==> src/rtl/gpio_in_debounce.sv <==
// ============================================================================
// gpio_in_debounce: two-flop synchroniser plus per-bit counter debounce for
// switch/button inputs, with edge pulses and a sticky change flag.
// Revision: 1.0
// ============================================================================
`default_nettype none

module gpio_in_debounce #(
  parameter int WIDTH         = 8,
  parameter int STABLE_CYCLES = 50000,
  parameter int CNT_WIDTH     = 16
) (
  input  logic             clk,
  input  logic             reset,
  input  logic [WIDTH-1:0] raw_i,
  input  logic             clr_i,
  output logic [WIDTH-1:0] data_o,
  output logic [WIDTH-1:0] rise_o,
  output logic [WIDTH-1:0] fall_o,
  output logic             change_o,
  output logic             event_o
);

  localparam logic [CNT_WIDTH-1:0] CNT_LAST = CNT_WIDTH'(STABLE_CYCLES - 1);
  localparam logic [CNT_WIDTH-1:0] CNT_ONE  = CNT_WIDTH'(1);

  logic [WIDTH-1:0] s1_q;
  logic [WIDTH-1:0] s2_q;
  logic [WIDTH-1:0] db_q;
  logic [WIDTH-1:0] db_d;
  logic [WIDTH-1:0] accept;
  logic [WIDTH-1:0] rise_q;
  logic [WIDTH-1:0] rise_d;
  logic [WIDTH-1:0] fall_q;
  logic [WIDTH-1:0] fall_d;
  logic             change_q;
  logic             change_d;
  logic             event_q;
  logic             event_d;

  always_ff @(posedge clk or negedge reset) begin
    if (!reset) begin
      s1_q <= '0;
      s2_q <= '0;
    end else begin
      s1_q <= raw_i;
      s2_q <= s1_q;
    end
  end

  // Each pin counts consecutive mismatches independently; any agreement
  // with the accepted level restarts the count.
  for (genvar i = 0; i < WIDTH; i++) begin : g_bit
    logic [CNT_WIDTH-1:0] cnt_q;
    logic [CNT_WIDTH-1:0] cnt_d;
    logic                 mismatch;
    logic                 done;

    assign mismatch  = s2_q[i] ^ db_q[i];
    assign done      = mismatch && (cnt_q == CNT_LAST);
    assign accept[i] = done;

    always_comb begin
      cnt_d = cnt_q + CNT_ONE;
      if (!mismatch || done) begin
        cnt_d = '0;
      end
    end

    always_ff @(posedge clk or negedge reset) begin
      if (!reset) begin
        cnt_q <= '0;
      end else begin
        cnt_q <= cnt_d;
      end
    end
  end

  always_comb begin
    db_d     = db_q ^ accept;
    rise_d   = accept & s2_q;
    fall_d   = accept & ~s2_q;
    change_d = |accept;
    // Set has priority over a simultaneous clear so no change is lost.
    event_d  = change_q | (event_q & ~clr_i);
  end

  always_ff @(posedge clk or negedge reset) begin
    if (!reset) begin
      db_q     <= '0;
      rise_q   <= '0;
      fall_q   <= '0;
      change_q <= 1'b0;
      event_q  <= 1'b0;
    end else begin
      db_q     <= db_d;
      rise_q   <= rise_d;
      fall_q   <= fall_d;
      change_q <= change_d;
      event_q  <= event_d;
    end
  end

  assign data_o   = db_q;
  assign rise_o   = rise_q;
  assign fall_o   = fall_q;
  assign change_o = change_q;
  assign event_o  = event_q;

endmodule

`default_nettype wire

==> config.mk <==
export PLATFORM = asap7
export DESIGN_NAME = gpio_in_debounce
export DESIGN_NICKNAME = d
export VERILOG_FILES = /design/src/rtl/gpio_in_debounce.sv
export SDC_FILE = /design/constraint.sdc
export NUM_CORES = 1
export LEC_CHECK = 0
export ABC_CLOCK_PERIOD_IN_PS = 720
export BUFFER_PORTS_ARGS = -buffer_cell BUFx2_ASAP7_75t_R
export CAP_MARGIN = 20
export CORE_MARGIN = 1
export CORE_UTILIZATION = 55
export CORNER = TC
export CTS_CLUSTER_SIZE = 10
export DETAILED_ROUTE_END_ITERATION = 8
export GPL_TIMING_DRIVEN = 1
export PLACE_DENSITY = 0.7
export REMOVE_ABC_BUFFERS = 1
export SETUP_SLACK_MARGIN = 30.0
export SKIP_CTS_REPAIR_TIMING = 1
export SYNTH_ARGS = -nofsm -noshare
export SYNTH_HDL_FRONTEND = slang
export SYNTH_SLANG_ARGS = --single-unit
export TNS_END_PERCENT = 20
==> constraint.sdc <==
# times in ps, capacitances in fF
create_clock -name clk -period 720 [get_ports clk]
set_clock_uncertainty 5 [all_clocks]
set_input_delay 72 -clock clk [delete_from_list [all_inputs] [get_ports clk]]
set_output_delay 72 -clock clk [all_outputs]
set_load 1 [all_outputs]
# ---- Word-level counts from Yosys, hierarchy flattened
# Cells that the tools add are included.
dict set report op_classes {
  bitwise_logic 15
  eq_ne 8
  mux 8
  reduce_logical 25
  add_sub_neg 8
}
# cell count
set ops {}
lappend ops {{adder 16 x 1 -> 16 bit (second input constant)} 8}
lappend ops {{== test 16 bit (second input constant)} 8}
lappend ops {{two-way mux 16 bit} 8}
lappend ops {{AND 8 bit} 2}
lappend ops {{logical AND 1 bit} 8}
lappend ops {{zero test 1 bit} 8}
lappend ops {{logical OR 1 bit} 8}
lappend ops {{NOT 8 bit} 1}
lappend ops {{OR reduction 8 bit} 1}
lappend ops {{XOR 1 bit} 8}
lappend ops {{XOR 8 bit} 1}
lappend ops {{AND 1 bit} 1}
lappend ops {{NOT 1 bit} 1}
lappend ops {{OR 1 bit} 1}
dict set report word_totals {
  in_bits 11
  word_cells 79
  output_inout_bits 26
  ff_bits 170
}

# ---- Longest topological paths before layout
# Gate-level depths: netlist of the first run.
dict set report logic_depth {
  ltp_word 4
  mapped_depth 7
  mapped_depth_nobuf 5
}

# ---- Least setup slack after synthesis of the first run
# Ideal clock, no wire load.
dict set report synth_timing {
  kind {reg-to-reg}
  startpoint {register g_bit[2].cnt_q[0]}
  endpoint {register g_bit[2].cnt_q[15]}
  required_time_ps 696.2
  path_slack_ps 396.8
  setup_time_ps 18.8
  arrival_ps 299.4
  period_less_slack_ps 323.2
  stages_incl_launch_ff 6
  path_cell_list {DFFASRHQNx1 > OR5x1 > OR5x1 > OR4x1 > XOR2x2 > AND2x2}
}
dict set report synth_via {
  elab_chain_len 4
  word_cells_on_any_way 5
  classes_between {1 x add/sub; 1 x eq/ne; 1 x mux; 2 x reduce/logical}
}
# item line_no
set synth_rtl {}
lappend synth_rtl {{start, declared} 54} ;# logic [CNT_WIDTH-1:0] cnt_q;
lappend synth_rtl {{start signal, assigned} 74} ;# cnt_q <= cnt_d;
lappend synth_rtl {{branches (longest 3 deep; another with adder 16 x 1 -> 16 bit)} --}
lappend synth_rtl {{two-way mux 16 bit (*)} 65} ;# if (!mismatch || done) begin
lappend synth_rtl {{named net g_bit[2].cnt_d[15]} 55} ;# logic [CNT_WIDTH-1:0] cnt_d;
# Mark *: on every way through the listed nets, which the timed path passes.

# ---- Worst setup path in the final report of the first run
dict set report layout_timing {
  startpoint {register g_bit[7].cnt_q[0]}
  endpoint {register g_bit[7].cnt_q[14]}
}
dict set report layout_via {
  elab_chain_len 4
  word_cells_on_any_way 5
  classes_between {1 x add/sub; 1 x eq/ne; 1 x mux; 2 x reduce/logical}
}
# item line_no
set layout_rtl {}
lappend layout_rtl {{start, declared} 54}
lappend layout_rtl {{start signal, assigned} 74}
lappend layout_rtl {{branches (longest 3 deep; another with adder 16 x 1 -> 16 bit)} --}
lappend layout_rtl {{two-way mux 16 bit (*)} 65}
lappend layout_rtl {{named net g_bit[7].cnt_d[14]} 55}
# Marked as above.

==> flow_summary.toml, run 1 <==
[power]
power_density_nw_per_um2 = 3350
p_leak_nw = 86.7
peakVddDrop_mv = 1.73

[timing]
maxSlewViolCount = 0
rsz0062_at_grt = "false"
setup_viol = 0
hold_viol = 5
fmax_mhz = 2900
tns_ps = 0
tightest_slew_ps = 225
max_slew_margin_pct = 29.7
period_needed_ps = 345
hold_slack_ps = -2.84
post-route-period-util_pct = 48.0

[critical_path]
slowest_stage = "OR5x1"
cp.arrival_ps = 404
cp.buffers_inverters = 0
r2r_end = "g_bit[7].cnt_q[14]$_DFF_PN0_"
endpoint = "g_bit[7].cnt_q[14]$_DFF_PN0_"
path_cells = "OR4x1 -> OR5x1 -> OR4x1 -> NAND2x1 -> OA211x2"
cp_top_family = "simple AND/OR/NAND/NOR gates"
cpMostUsedCell = "OR4x1"
timing.rr.start = "g_bit[7].cnt_q[0]$_DFF_PN0_"
crit_required_ps = 779
crit_path_end_kind = "register"
cpPeakStageDelay_ps = 80
reg2reg_slack_ps = 375
path_class = "register to register"
crit_cells = 5
critPathLaunch = "g_bit[7].cnt_q[0]$_DFF_PN0_"
path_max_fanout = 9
cp-start-kind = "register"
rr_worst_depth = 5

[global_routing]
grt_usage_pct = 7.86
grt_pass1_wl_um = 2810
grt_max_degree = 98
overflow = 0
grt_pass1_vias = 6344

[detailed_routing]
route.m3.wl_um = 897
wl_m2_um = 634
ant_nets = 0
wirelength_um = 1660
avgViaCountPerCell = 6.54
drt_iter0_markers = 202
first_pass_iters = 3
dr_total_vias = 6832
m4_wirelength_um = 104
wl_per_cell_um = 1.59
drc_errors = 0

[synth]
yosysTopAreaCellShare_pct = 57.2
yosysTopAreaCell = "DFFASRHQNx1"
ys_types = 24
avgSynthCellArea_um2 = 0.161
yosysSeqAreaShare_pct = 57.2
synth_area_leaders = "DFFASRHQNx1, AND3x1, NAND2x1"
yosysWarnings = 1
syn-cell-area_um2 = 113
ys_seq_elements = 170
syn_inst = 699

[hold_path]
hold_class = "primary input to asynchronous set/reset pin"

[layout]
area_delta_synth_final_pct = 16.6
regArea_um2 = 64.4
drive_gt1_share_pct = 20.8
multi_input_comb_area_um2 = 43.8
num_antenna_cells = 0
final_cell_mix = "DFFASRHQNx1, TIEHIx1, AND3x1"
nNetsFinal = 939
final_cells = 1045
fillers = 974

[die]
start_util_pct = 56.3
die_area_um2 = 266
core-area_um2 = 200
num_io_pins = 37
fp-row-count = 52
die_w_um = 16.3
die_h_um = 16.3

[status]
status = "finished with violations"
violations = "hold timing"

[cts]
cts_buffer_depth = 2
cts-root-buf = "BUFx4"
clk_pin_slew_ps = 16
cts_tree = "done"
insertion_delay_ps = 87
cts_sinks = 170
cts-buffers-inserted = 17
htreeDepth = 4

[placement]
dp.final_hpwl_um = 1180
io_buffers = 36
gp_congestion = 0.561
place_inst = 996

[job]
max_cap_viol_count = 0
power breakdown:
part / switching (mW) / internal (mW)
combinational: 0.0184 / 0.00950
sequential: 0.00574 / 0.167
clock: 0.103 / 0.136
metrics by stage:
stage | power, mW | utilization (%) | setup slack (ps) | hold WS [ps] | area, um2
2_1_floorplan | 0.195 | - | 396 | 41.6 | 119
3_3_place_gp | 0.203 | 62.4 | 386 | 41.8 | 125
3_5_place_dp | 0.203 | 62.4 | 378 | 42.4 | 125
4_1_cts | 0.441 | 65.0 | 376 | -22.1 | 130
5_1_grt | 0.453 | 65.6 | 364 | 2.89 | 131
6_report | 0.440 | 65.6 | 375 | -2.84 | 131
state kept, by name, indices dropped and copies added, names as in the netlist:
signal / count
change_o: 1
rise_o: 8
data_o: 8
s2_q: 8
event_o: 1
fall_o: 8
s1_q: 8
g_bit.cnt_q: 128
Yosys cell counts:
library cell and instances:
NAND3x1 1, OR2x2 26, NOR3x1 2, NOR2x1 19
BUFx3 4, BUFx2 9, TIEHIx1 1, AND5x1 8
OA211x2 2, INVx1 75, XNOR2x2 10, DFFASRHQNx1 170
AND2x2 41, NAND2x1 71, OR4x1 33, AND3x1 100
OR3x1 45, AND2x4 2, OR5x1 10, XOR2x2 29
OAI21x1 26, AOI21x1 4, XNOR2x1 1, AND4x1 10
worst min path at each step:
stage	end	slack, ps	cells after the start
2_1_floorplan	s2_q[0]$_DFF_PN0_	42	1
3_3_place_gp	s2_q[1]$_DFF_PN0_	42	1
3_5_place_dp	s2_q[4]$_DFF_PN0_	42	1
4_1_cts	s1_q[3]$_DFF_PN0_	-22	1
5_1_grt	event_o$_DFF_PN0_	3	3
6_report	g_bit[6].cnt_q[11]$_DFF_PN0_	-3	1
worst register-to-register path: stages (launching register included):
cell,delay [ps]
DFFASRHQNx1,77
OR4x1,71
OR5x1,82
OR4x1,51
NAND2x1,12
OA211x2,28
final cells by class:
type | count | area share (%)
Clock buffer | 25 | 3.54
Clock inverter | 7 | 0.488
Inverter | 75 | 2.50
Multi-Input combinational cell | 440 | 33.4
Sequential cell | 170 | 49.1
Tap cell | 104 | 2.31
Tie cell | 170 | 5.66
Timing Repair Buffer | 54 | 3.07
per-layer routing:
layer	vias to the layer above	part of all wire, %	track usage (%)
M5	0	1.5	1.66
M1	2628	-	-
M7	-	0	0
M6	0	0	0
M4	31	6.3	2.40
M3	289	54	16.6
M2	3884	38	17.8
kinds of logic (layout without fill, tap and decap cells):
group / after synthesis / after routing / share of synthesized area [%]
other cells: 1 / 170 / 0.0388
compound gates: 32 / 32 / 3.31
buf+inv: 88 / 161 / 3.81
simple gates: 368 / 368 / 29.9
flops: 170 / 170 / 57.2
xor+xnor: 40 / 40 / 5.71
No activity file was read; power rests on OpenSTA's default activity.
==> run 2: changes to the inputs <==
--- a/config.mk
+++ b/config.mk
@@ -5,7 +5,7 @@
 export SDC_FILE = /design/constraint.sdc
 export NUM_CORES = 1
 export LEC_CHECK = 0
-export ABC_CLOCK_PERIOD_IN_PS = 720
+export ABC_CLOCK_PERIOD_IN_PS = 340
 export BUFFER_PORTS_ARGS = -buffer_cell BUFx2_ASAP7_75t_R
 export CAP_MARGIN = 20
 export CORE_MARGIN = 1
==> constraint.sdc (replaced) <==
# times in ps, capacitances in fF
create_clock -name clk -period 340 [get_ports clk]
set_clock_uncertainty 5 [all_clocks]
set_input_delay 34 -clock clk [delete_from_list [all_inputs] [get_ports clk]]
set_output_delay 34 -clock clk [all_outputs]
set_load 1 [all_outputs]
==> run 2 against run 1 <==
The run now ends clean; setup slack worse by 350 ps; wire length up 9.1%; non-clock buffer count up 69; via count up 5.7%; first-iteration DRC count up 0.50%; critical path type unchanged; critical endpoint is now g_bit[3].cnt_q[14]$_DFF_PN0_; highest routed layer unchanged.
==> flow_summary.toml, run 2 (synthesis results as in run 1) <==
[layout]
num_antenna_cells = 0
drive_gt1_share_pct = 26.5
fin_area_um2 = 137
largest_register = "g_bit.cnt_q"
nNetsFinal = 1008
largest_reg_flops = 128
final_cell_mix = "DFFASRHQNx1, TIEHIx1, AND3x1"
utilization_pct = 68.5
area_delta_synth_final_pct = 21.7

[detailed_routing]
ant_nets = 0
wirelength_um = 1810
drc_errors = 0
drt_iter0_markers = 203
dr_total_vias = 7222
wl_per_cell_um = 1.63
avgViaCountPerCell = 6.49
first_pass_iters = 4

[die]
start_util_pct = 56.3
die_h_um = 16.3
fp-row-count = 52
num_io_pins = 37
die_w_um = 16.3
die_area_um2 = 266
core-area_um2 = 200

[placement]
postPlaceCellArea_um2 = 127
gp_congestion = 0.549
io_buffers = 36
dp.final_hpwl_um = 1270

[timing]
post-route-period-util_pct = 91.6
tns_ps = 0
setup_viol = 0
tightest_slew_ps = 136
maxSlewViolCount = 0
max_slew_margin_pct = 57.5
rsz0062_at_grt = "true"
fmax_mhz = 3210
period_needed_ps = 311
hold_viol = 0
hold_slack_ps = 10.1

[cts]
cts_tree = "done"
htreeDepth = 4
cts-root-buf = "BUFx4"
clk_pin_slew_ps = 18
insertion_delay_ps = 88
cts-buffers-inserted = 17
cts_buffer_depth = 2
cts_sinks = 170

[power]
fin_total_pwr_uw = 926
p_leak_nw = 96.0
power_density_nw_per_um2 = 6760
peakVddDrop_mv = 2.93

[global_routing]
grt_pass1_vias = 6624
grt_usage_pct = 8.30
grt_max_degree = 65
grt_pass1_wl_um = 2960
overflow = 0

[critical_path]
path_class = "register to register"
cp-start-kind = "register"
rr_worst_depth = 5
crit_path_end_kind = "register"
crit_required_ps = 403
path_max_fanout = 5
cp.arrival_ps = 375

[status]
status = "finished, final reports clean"

[hold_path]
hold_class = "primary input to register"
hold_path_depth = 5

[job]
max_cap_viol_count = 0
run 2: cell count changes in the layout (fill, tap and decap cells not counted), moves of 2 or more:
| cell | delta |
|---|---|
| BUFx2 | +21 |
| NOR2x1 | -2 |
| NOR2x2 | +2 |
| BUFx10 | -2 |
| BUFx3 | +45 |
| INVx5 | -3 |
| INVx3 | +3 |
run 2: layout make-up:
class / instances / area (um2)
tie cells: 170 / 7.44
flip-flops and latches: 170 / 64.4
clock inverters: 9 / 0.758
repair buffers: 123 / 9.80
inverters: 75 / 3.28
clock buffers: 22 / 4.27
fillers: 989 / 63.1
multi-input cells: 440 / 44.0
well taps: 104 / 3.03
run 2: through the flow:
| step | cells | setup slack [ps] |
|---|---|---|
| global placement | 1025 | 26.5 |
| global route | 1113 | 23.6 |
| floorplan | 855 | 15.5 |
| CTS | 1056 | 23.2 |
| finish | 1113 | 28.6 |
| detailed placement | 1025 | 28.3 |
run 2: final timing paths:
| path | startpoint | to | slack [ps] |
|---|---|---|---|
| min in group asynchronous | reset | g_bit[3].cnt_q[10]$_DFF_PN0_ | 12 |
| hold reg to reg | s1_q[3]$_DFF_PN0_ | s2_q[3]$_DFF_PN0_ | 42 |
| max in group asynchronous | reset | fall_o[7]$_DFF_PN0_ | 212 |
| setup / recovery | g_bit[3].cnt_q[1]$_DFF_PN0_ | g_bit[3].cnt_q[14]$_DFF_PN0_ | 29 |
| setup reg to reg | g_bit[3].cnt_q[1]$_DFF_PN0_ | g_bit[3].cnt_q[14]$_DFF_PN0_ | 29 |
| hold / removal | raw_i[1] | s1_q[1]$_DFF_PN0_ | 10 |
run 2: metal layers:
| layer | routed length [um] | vias to the layer above | GRT usage (%) | part of all wire (%) |
|---|---|---|---|---|
| M1 | - | 2765 | - | - |
| M2 | 673 | 4099 | 18.7 | 37 |
| M3 | 971 | 325 | 17.6 | 54 |
| M4 | 138 | 33 | 2.39 | 7.6 |
| M5 | 32 | 0 | 1.91 | 1.8 |
| M6 | 0 | 0 | 0 | 0 |
| M7 | 0 | - | 0 | 0 |
run 2: power breakdown:
| group | total (mW) | leakage, nW | internal, mW | switching [mW] |
|---|---|---|---|---|
| combinational | 0.0767 | 64.0 | 0.0310 | 0.0456 |
| sequential | 0.363 | 24.8 | 0.354 | 0.00894 |
| clock | 0.486 | 7.16 | 0.269 | 0.217 |
run 2: critical path, stage by stage (launching register included):
cell and delay, ps:
DFFASRHQNx1 78, OR5x1 66, OR3x1 47, OR3x1 46
XNOR2x2 34, AND2x2 19
==> run 3: changes to the inputs <==
--- a/config.mk
+++ b/config.mk
@@ -5,6 +5,7 @@
 export SDC_FILE = /design/constraint.sdc
 export NUM_CORES = 1
 export LEC_CHECK = 0
+export ABC_AREA = 1
 export ABC_CLOCK_PERIOD_IN_PS = 340
 export BUFFER_PORTS_ARGS = -buffer_cell BUFx2_ASAP7_75t_R
 export CAP_MARGIN = 20
==> run 3 against run 2 <==
Setup slack better by 20 ps; synthesized cell count is 35% higher; die area is 19% higher; sequential share of layout area is 6.2 points lower; utilization is 4.2 points lower; critical path type unchanged.
==> flow_summary.toml, run 3 <==
[synth]
syn_inst = 946
synth-async-reset-ratio_pct = 100
synth-main-ff-cell = "DFFASRHQNx1"
synth_area_leaders = "DFFASRHQNx1, NOR2x1, NAND2x1"
avgSynthCellArea_um2 = 0.145
yosysTopAreaCell = "DFFASRHQNx1"
syn-cell-area_um2 = 137
yosysTopAreaCellShare_pct = 47.1
yosysSeqAreaShare_pct = 47.1
ys_seq_elements = 170
synth_most_common_cell = "DFFASRHQNx1"
yosysWarnings = 1
ys_top_cells_by_count = "DFFASRHQNx1, NOR2x1, INVx1, NAND2x1, AND2x2"
ys_types = 30

[layout]
largest_reg_flops = 128
drive_gt1_share_pct = 23.1
area_delta_synth_final_pct = 15.6
nNetsFinal = 1217
final_cell_mix = "DFFASRHQNx1, TIEHIx1, NOR2x1"
fin_area_um2 = 158
num_antenna_cells = 0
largest_register = "g_bit.cnt_q"
final_cells = 1335
utilization_pct = 64.2

[cts]
htreeDepth = 4
clk_pin_slew_ps = 18
cts-buffers-inserted = 17
cts_tree = "done"
insertion_delay_ps = 85
cts-root-buf = "BUFx4"
cts_sinks = 170
cts_buffer_depth = 2

[critical_path]
cpPeakStageDelay_ps = 77
r2r_end = "g_bit[6].cnt_q[15]$_DFF_PN0_"
cp-start-kind = "register"
cp_top_family = "simple AND/OR/NAND/NOR gates"
cp.buffers_inverters = 0
rr_worst_depth = 5
timing.rr.start = "g_bit[6].cnt_q[0]$_DFF_PN0_"
reg2reg_slack_ps = 48
cp.arrival_ps = 349
crit_required_ps = 397
slowest_stage = "DFFASRHQNx1"
path_cells = "NOR2x2 -> AND3x1 -> NAND3x2 -> NAND2x2 -> AOI21x1"
crit_path_end_kind = "register"
path_max_fanout = 12
path_class = "register to register"

[power]
p_sw_share_pct = 31.2
power_switching_uw = 295
p_leak_nw = 107
clkPwrFrac_pct = 54.1
peakVddDrop_mv = 3.74
power_frac_comb_pct = 7.5
power_density_nw_per_um2 = 5980
p_int_uw = 650
pwr-share-seq_pct = 38.4

[detailed_routing]
wirelength_um = 2080
dr_total_vias = 8350
drt_iter0_markers = 192
drc_errors = 0
ant_nets = 0
wl_per_cell_um = 1.56
first_pass_iters = 4
avgViaCountPerCell = 6.25

[global_routing]
grt_max_degree = 61
overflow = 0
grt_usage_pct = 8.15
grt_pass1_wl_um = 3510
grt_pass1_vias = 7744

[timing]
period_needed_ps = 292
setup_viol = 0
rsz0062_at_grt = "false"
hold_viol = 0
max_slew_margin_pct = 51.7
tightest_slew_ps = 155
fmax_mhz = 3430
post-route-period-util_pct = 85.8
maxSlewViolCount = 0
tns_ps = 0

[die]
core-area_um2 = 246
die_area_um2 = 316
fp-row-count = 58
start_util_pct = 55.6
die_w_um = 17.8
die_h_um = 17.8
num_io_pins = 37

[placement]
place_inst = 1263
io_buffers = 36
dp.final_hpwl_um = 1500
gp_congestion = 0.547
postPlaceCellArea_um2 = 150

[status]
status = "finished, final reports clean"

[hold_path]
hold_class = "primary input to asynchronous set/reset pin"

[job]
max_cap_viol_count = 0
## run 3: cell families after synthesis
| logic type | after synthesis | synth area share, % |
|---|---|---|
| DFF | 170 | 47.1 |
| xor gates and xnor gates | 39 | 4.57 |
| other | 1 | 0.0320 |
| and+or+nand+nor | 505 | 36.4 |
| AOI/OAI and AO/OA | 80 | 6.33 |
| buffers and inverters | 151 | 5.54 |
## run 3: worst max path at each step
stage | end | slack (ps) | startpoint | cells past startpoint
2_1_floorplan | g_bit[6].cnt_q[10]$_DFF_PN0_ | 68 | g_bit[6].cnt_q[0]$_DFF_PN0_ | 5
3_3_place_gp | g_bit[6].cnt_q[13]$_DFF_PN0_ | 55 | g_bit[6].cnt_q[0]$_DFF_PN0_ | 5
3_5_place_dp | g_bit[6].cnt_q[14]$_DFF_PN0_ | 48 | g_bit[6].cnt_q[0]$_DFF_PN0_ | 5
4_1_cts | g_bit[6].cnt_q[11]$_DFF_PN0_ | 48 | g_bit[6].cnt_q[0]$_DFF_PN0_ | 5
5_1_grt | g_bit[6].cnt_q[14]$_DFF_PN0_ | 38 | g_bit[6].cnt_q[0]$_DFF_PN0_ | 5
6_report | g_bit[6].cnt_q[15]$_DFF_PN0_ | 48 | g_bit[6].cnt_q[0]$_DFF_PN0_ | 5
## run 3: final cells by class
cell class,instances,area (um2)
multi-input cells,624,64.7
repair buffers,82,6.27
tie cells,170,7.44
well taps,116,3.38
clock buffers,22,4.30
fillers,1331,88.0
clock inverters,10,1.18
inverters,141,6.33
flip-flops and latches,170,64.4
## run 3: per-stage QoR
step	hold WS (ps)	power, mW	setup WS [ps]
CTS	-58.9	0.945	47.6
global route	6.79	0.974	38.3
detailed placement	34.5	0.434	48.1
floorplan	7.84	0.414	68.4
finish	7.68	0.945	48.2
global placement	34.4	0.434	54.9
## run 3: tightest hold or removal path, cell delays in order
cell and delay (ps):
BUFx2 13, BUFx2 15, BUFx2 16, BUFx5 24, BUFx6f 29
## run 3: per-layer routing
metal  wire length [um]  global-route usage, %
M7                    0                      0
M6                    0                      0
M5                   32                   1.88
M4                  123                   1.62
M3                 1090                   17.0
M2                  833                   19.5
## run 3: power groups by stage
stage               sequential [mW]  combinational (mW)  clock (mW)
finish                        0.363              0.0707       0.511
global placement              0.371              0.0622           0
floorplan                     0.371              0.0437           0
CTS                           0.363              0.0625       0.520
detailed placement            0.372              0.0623           0
global route                  0.363              0.0757       0.536
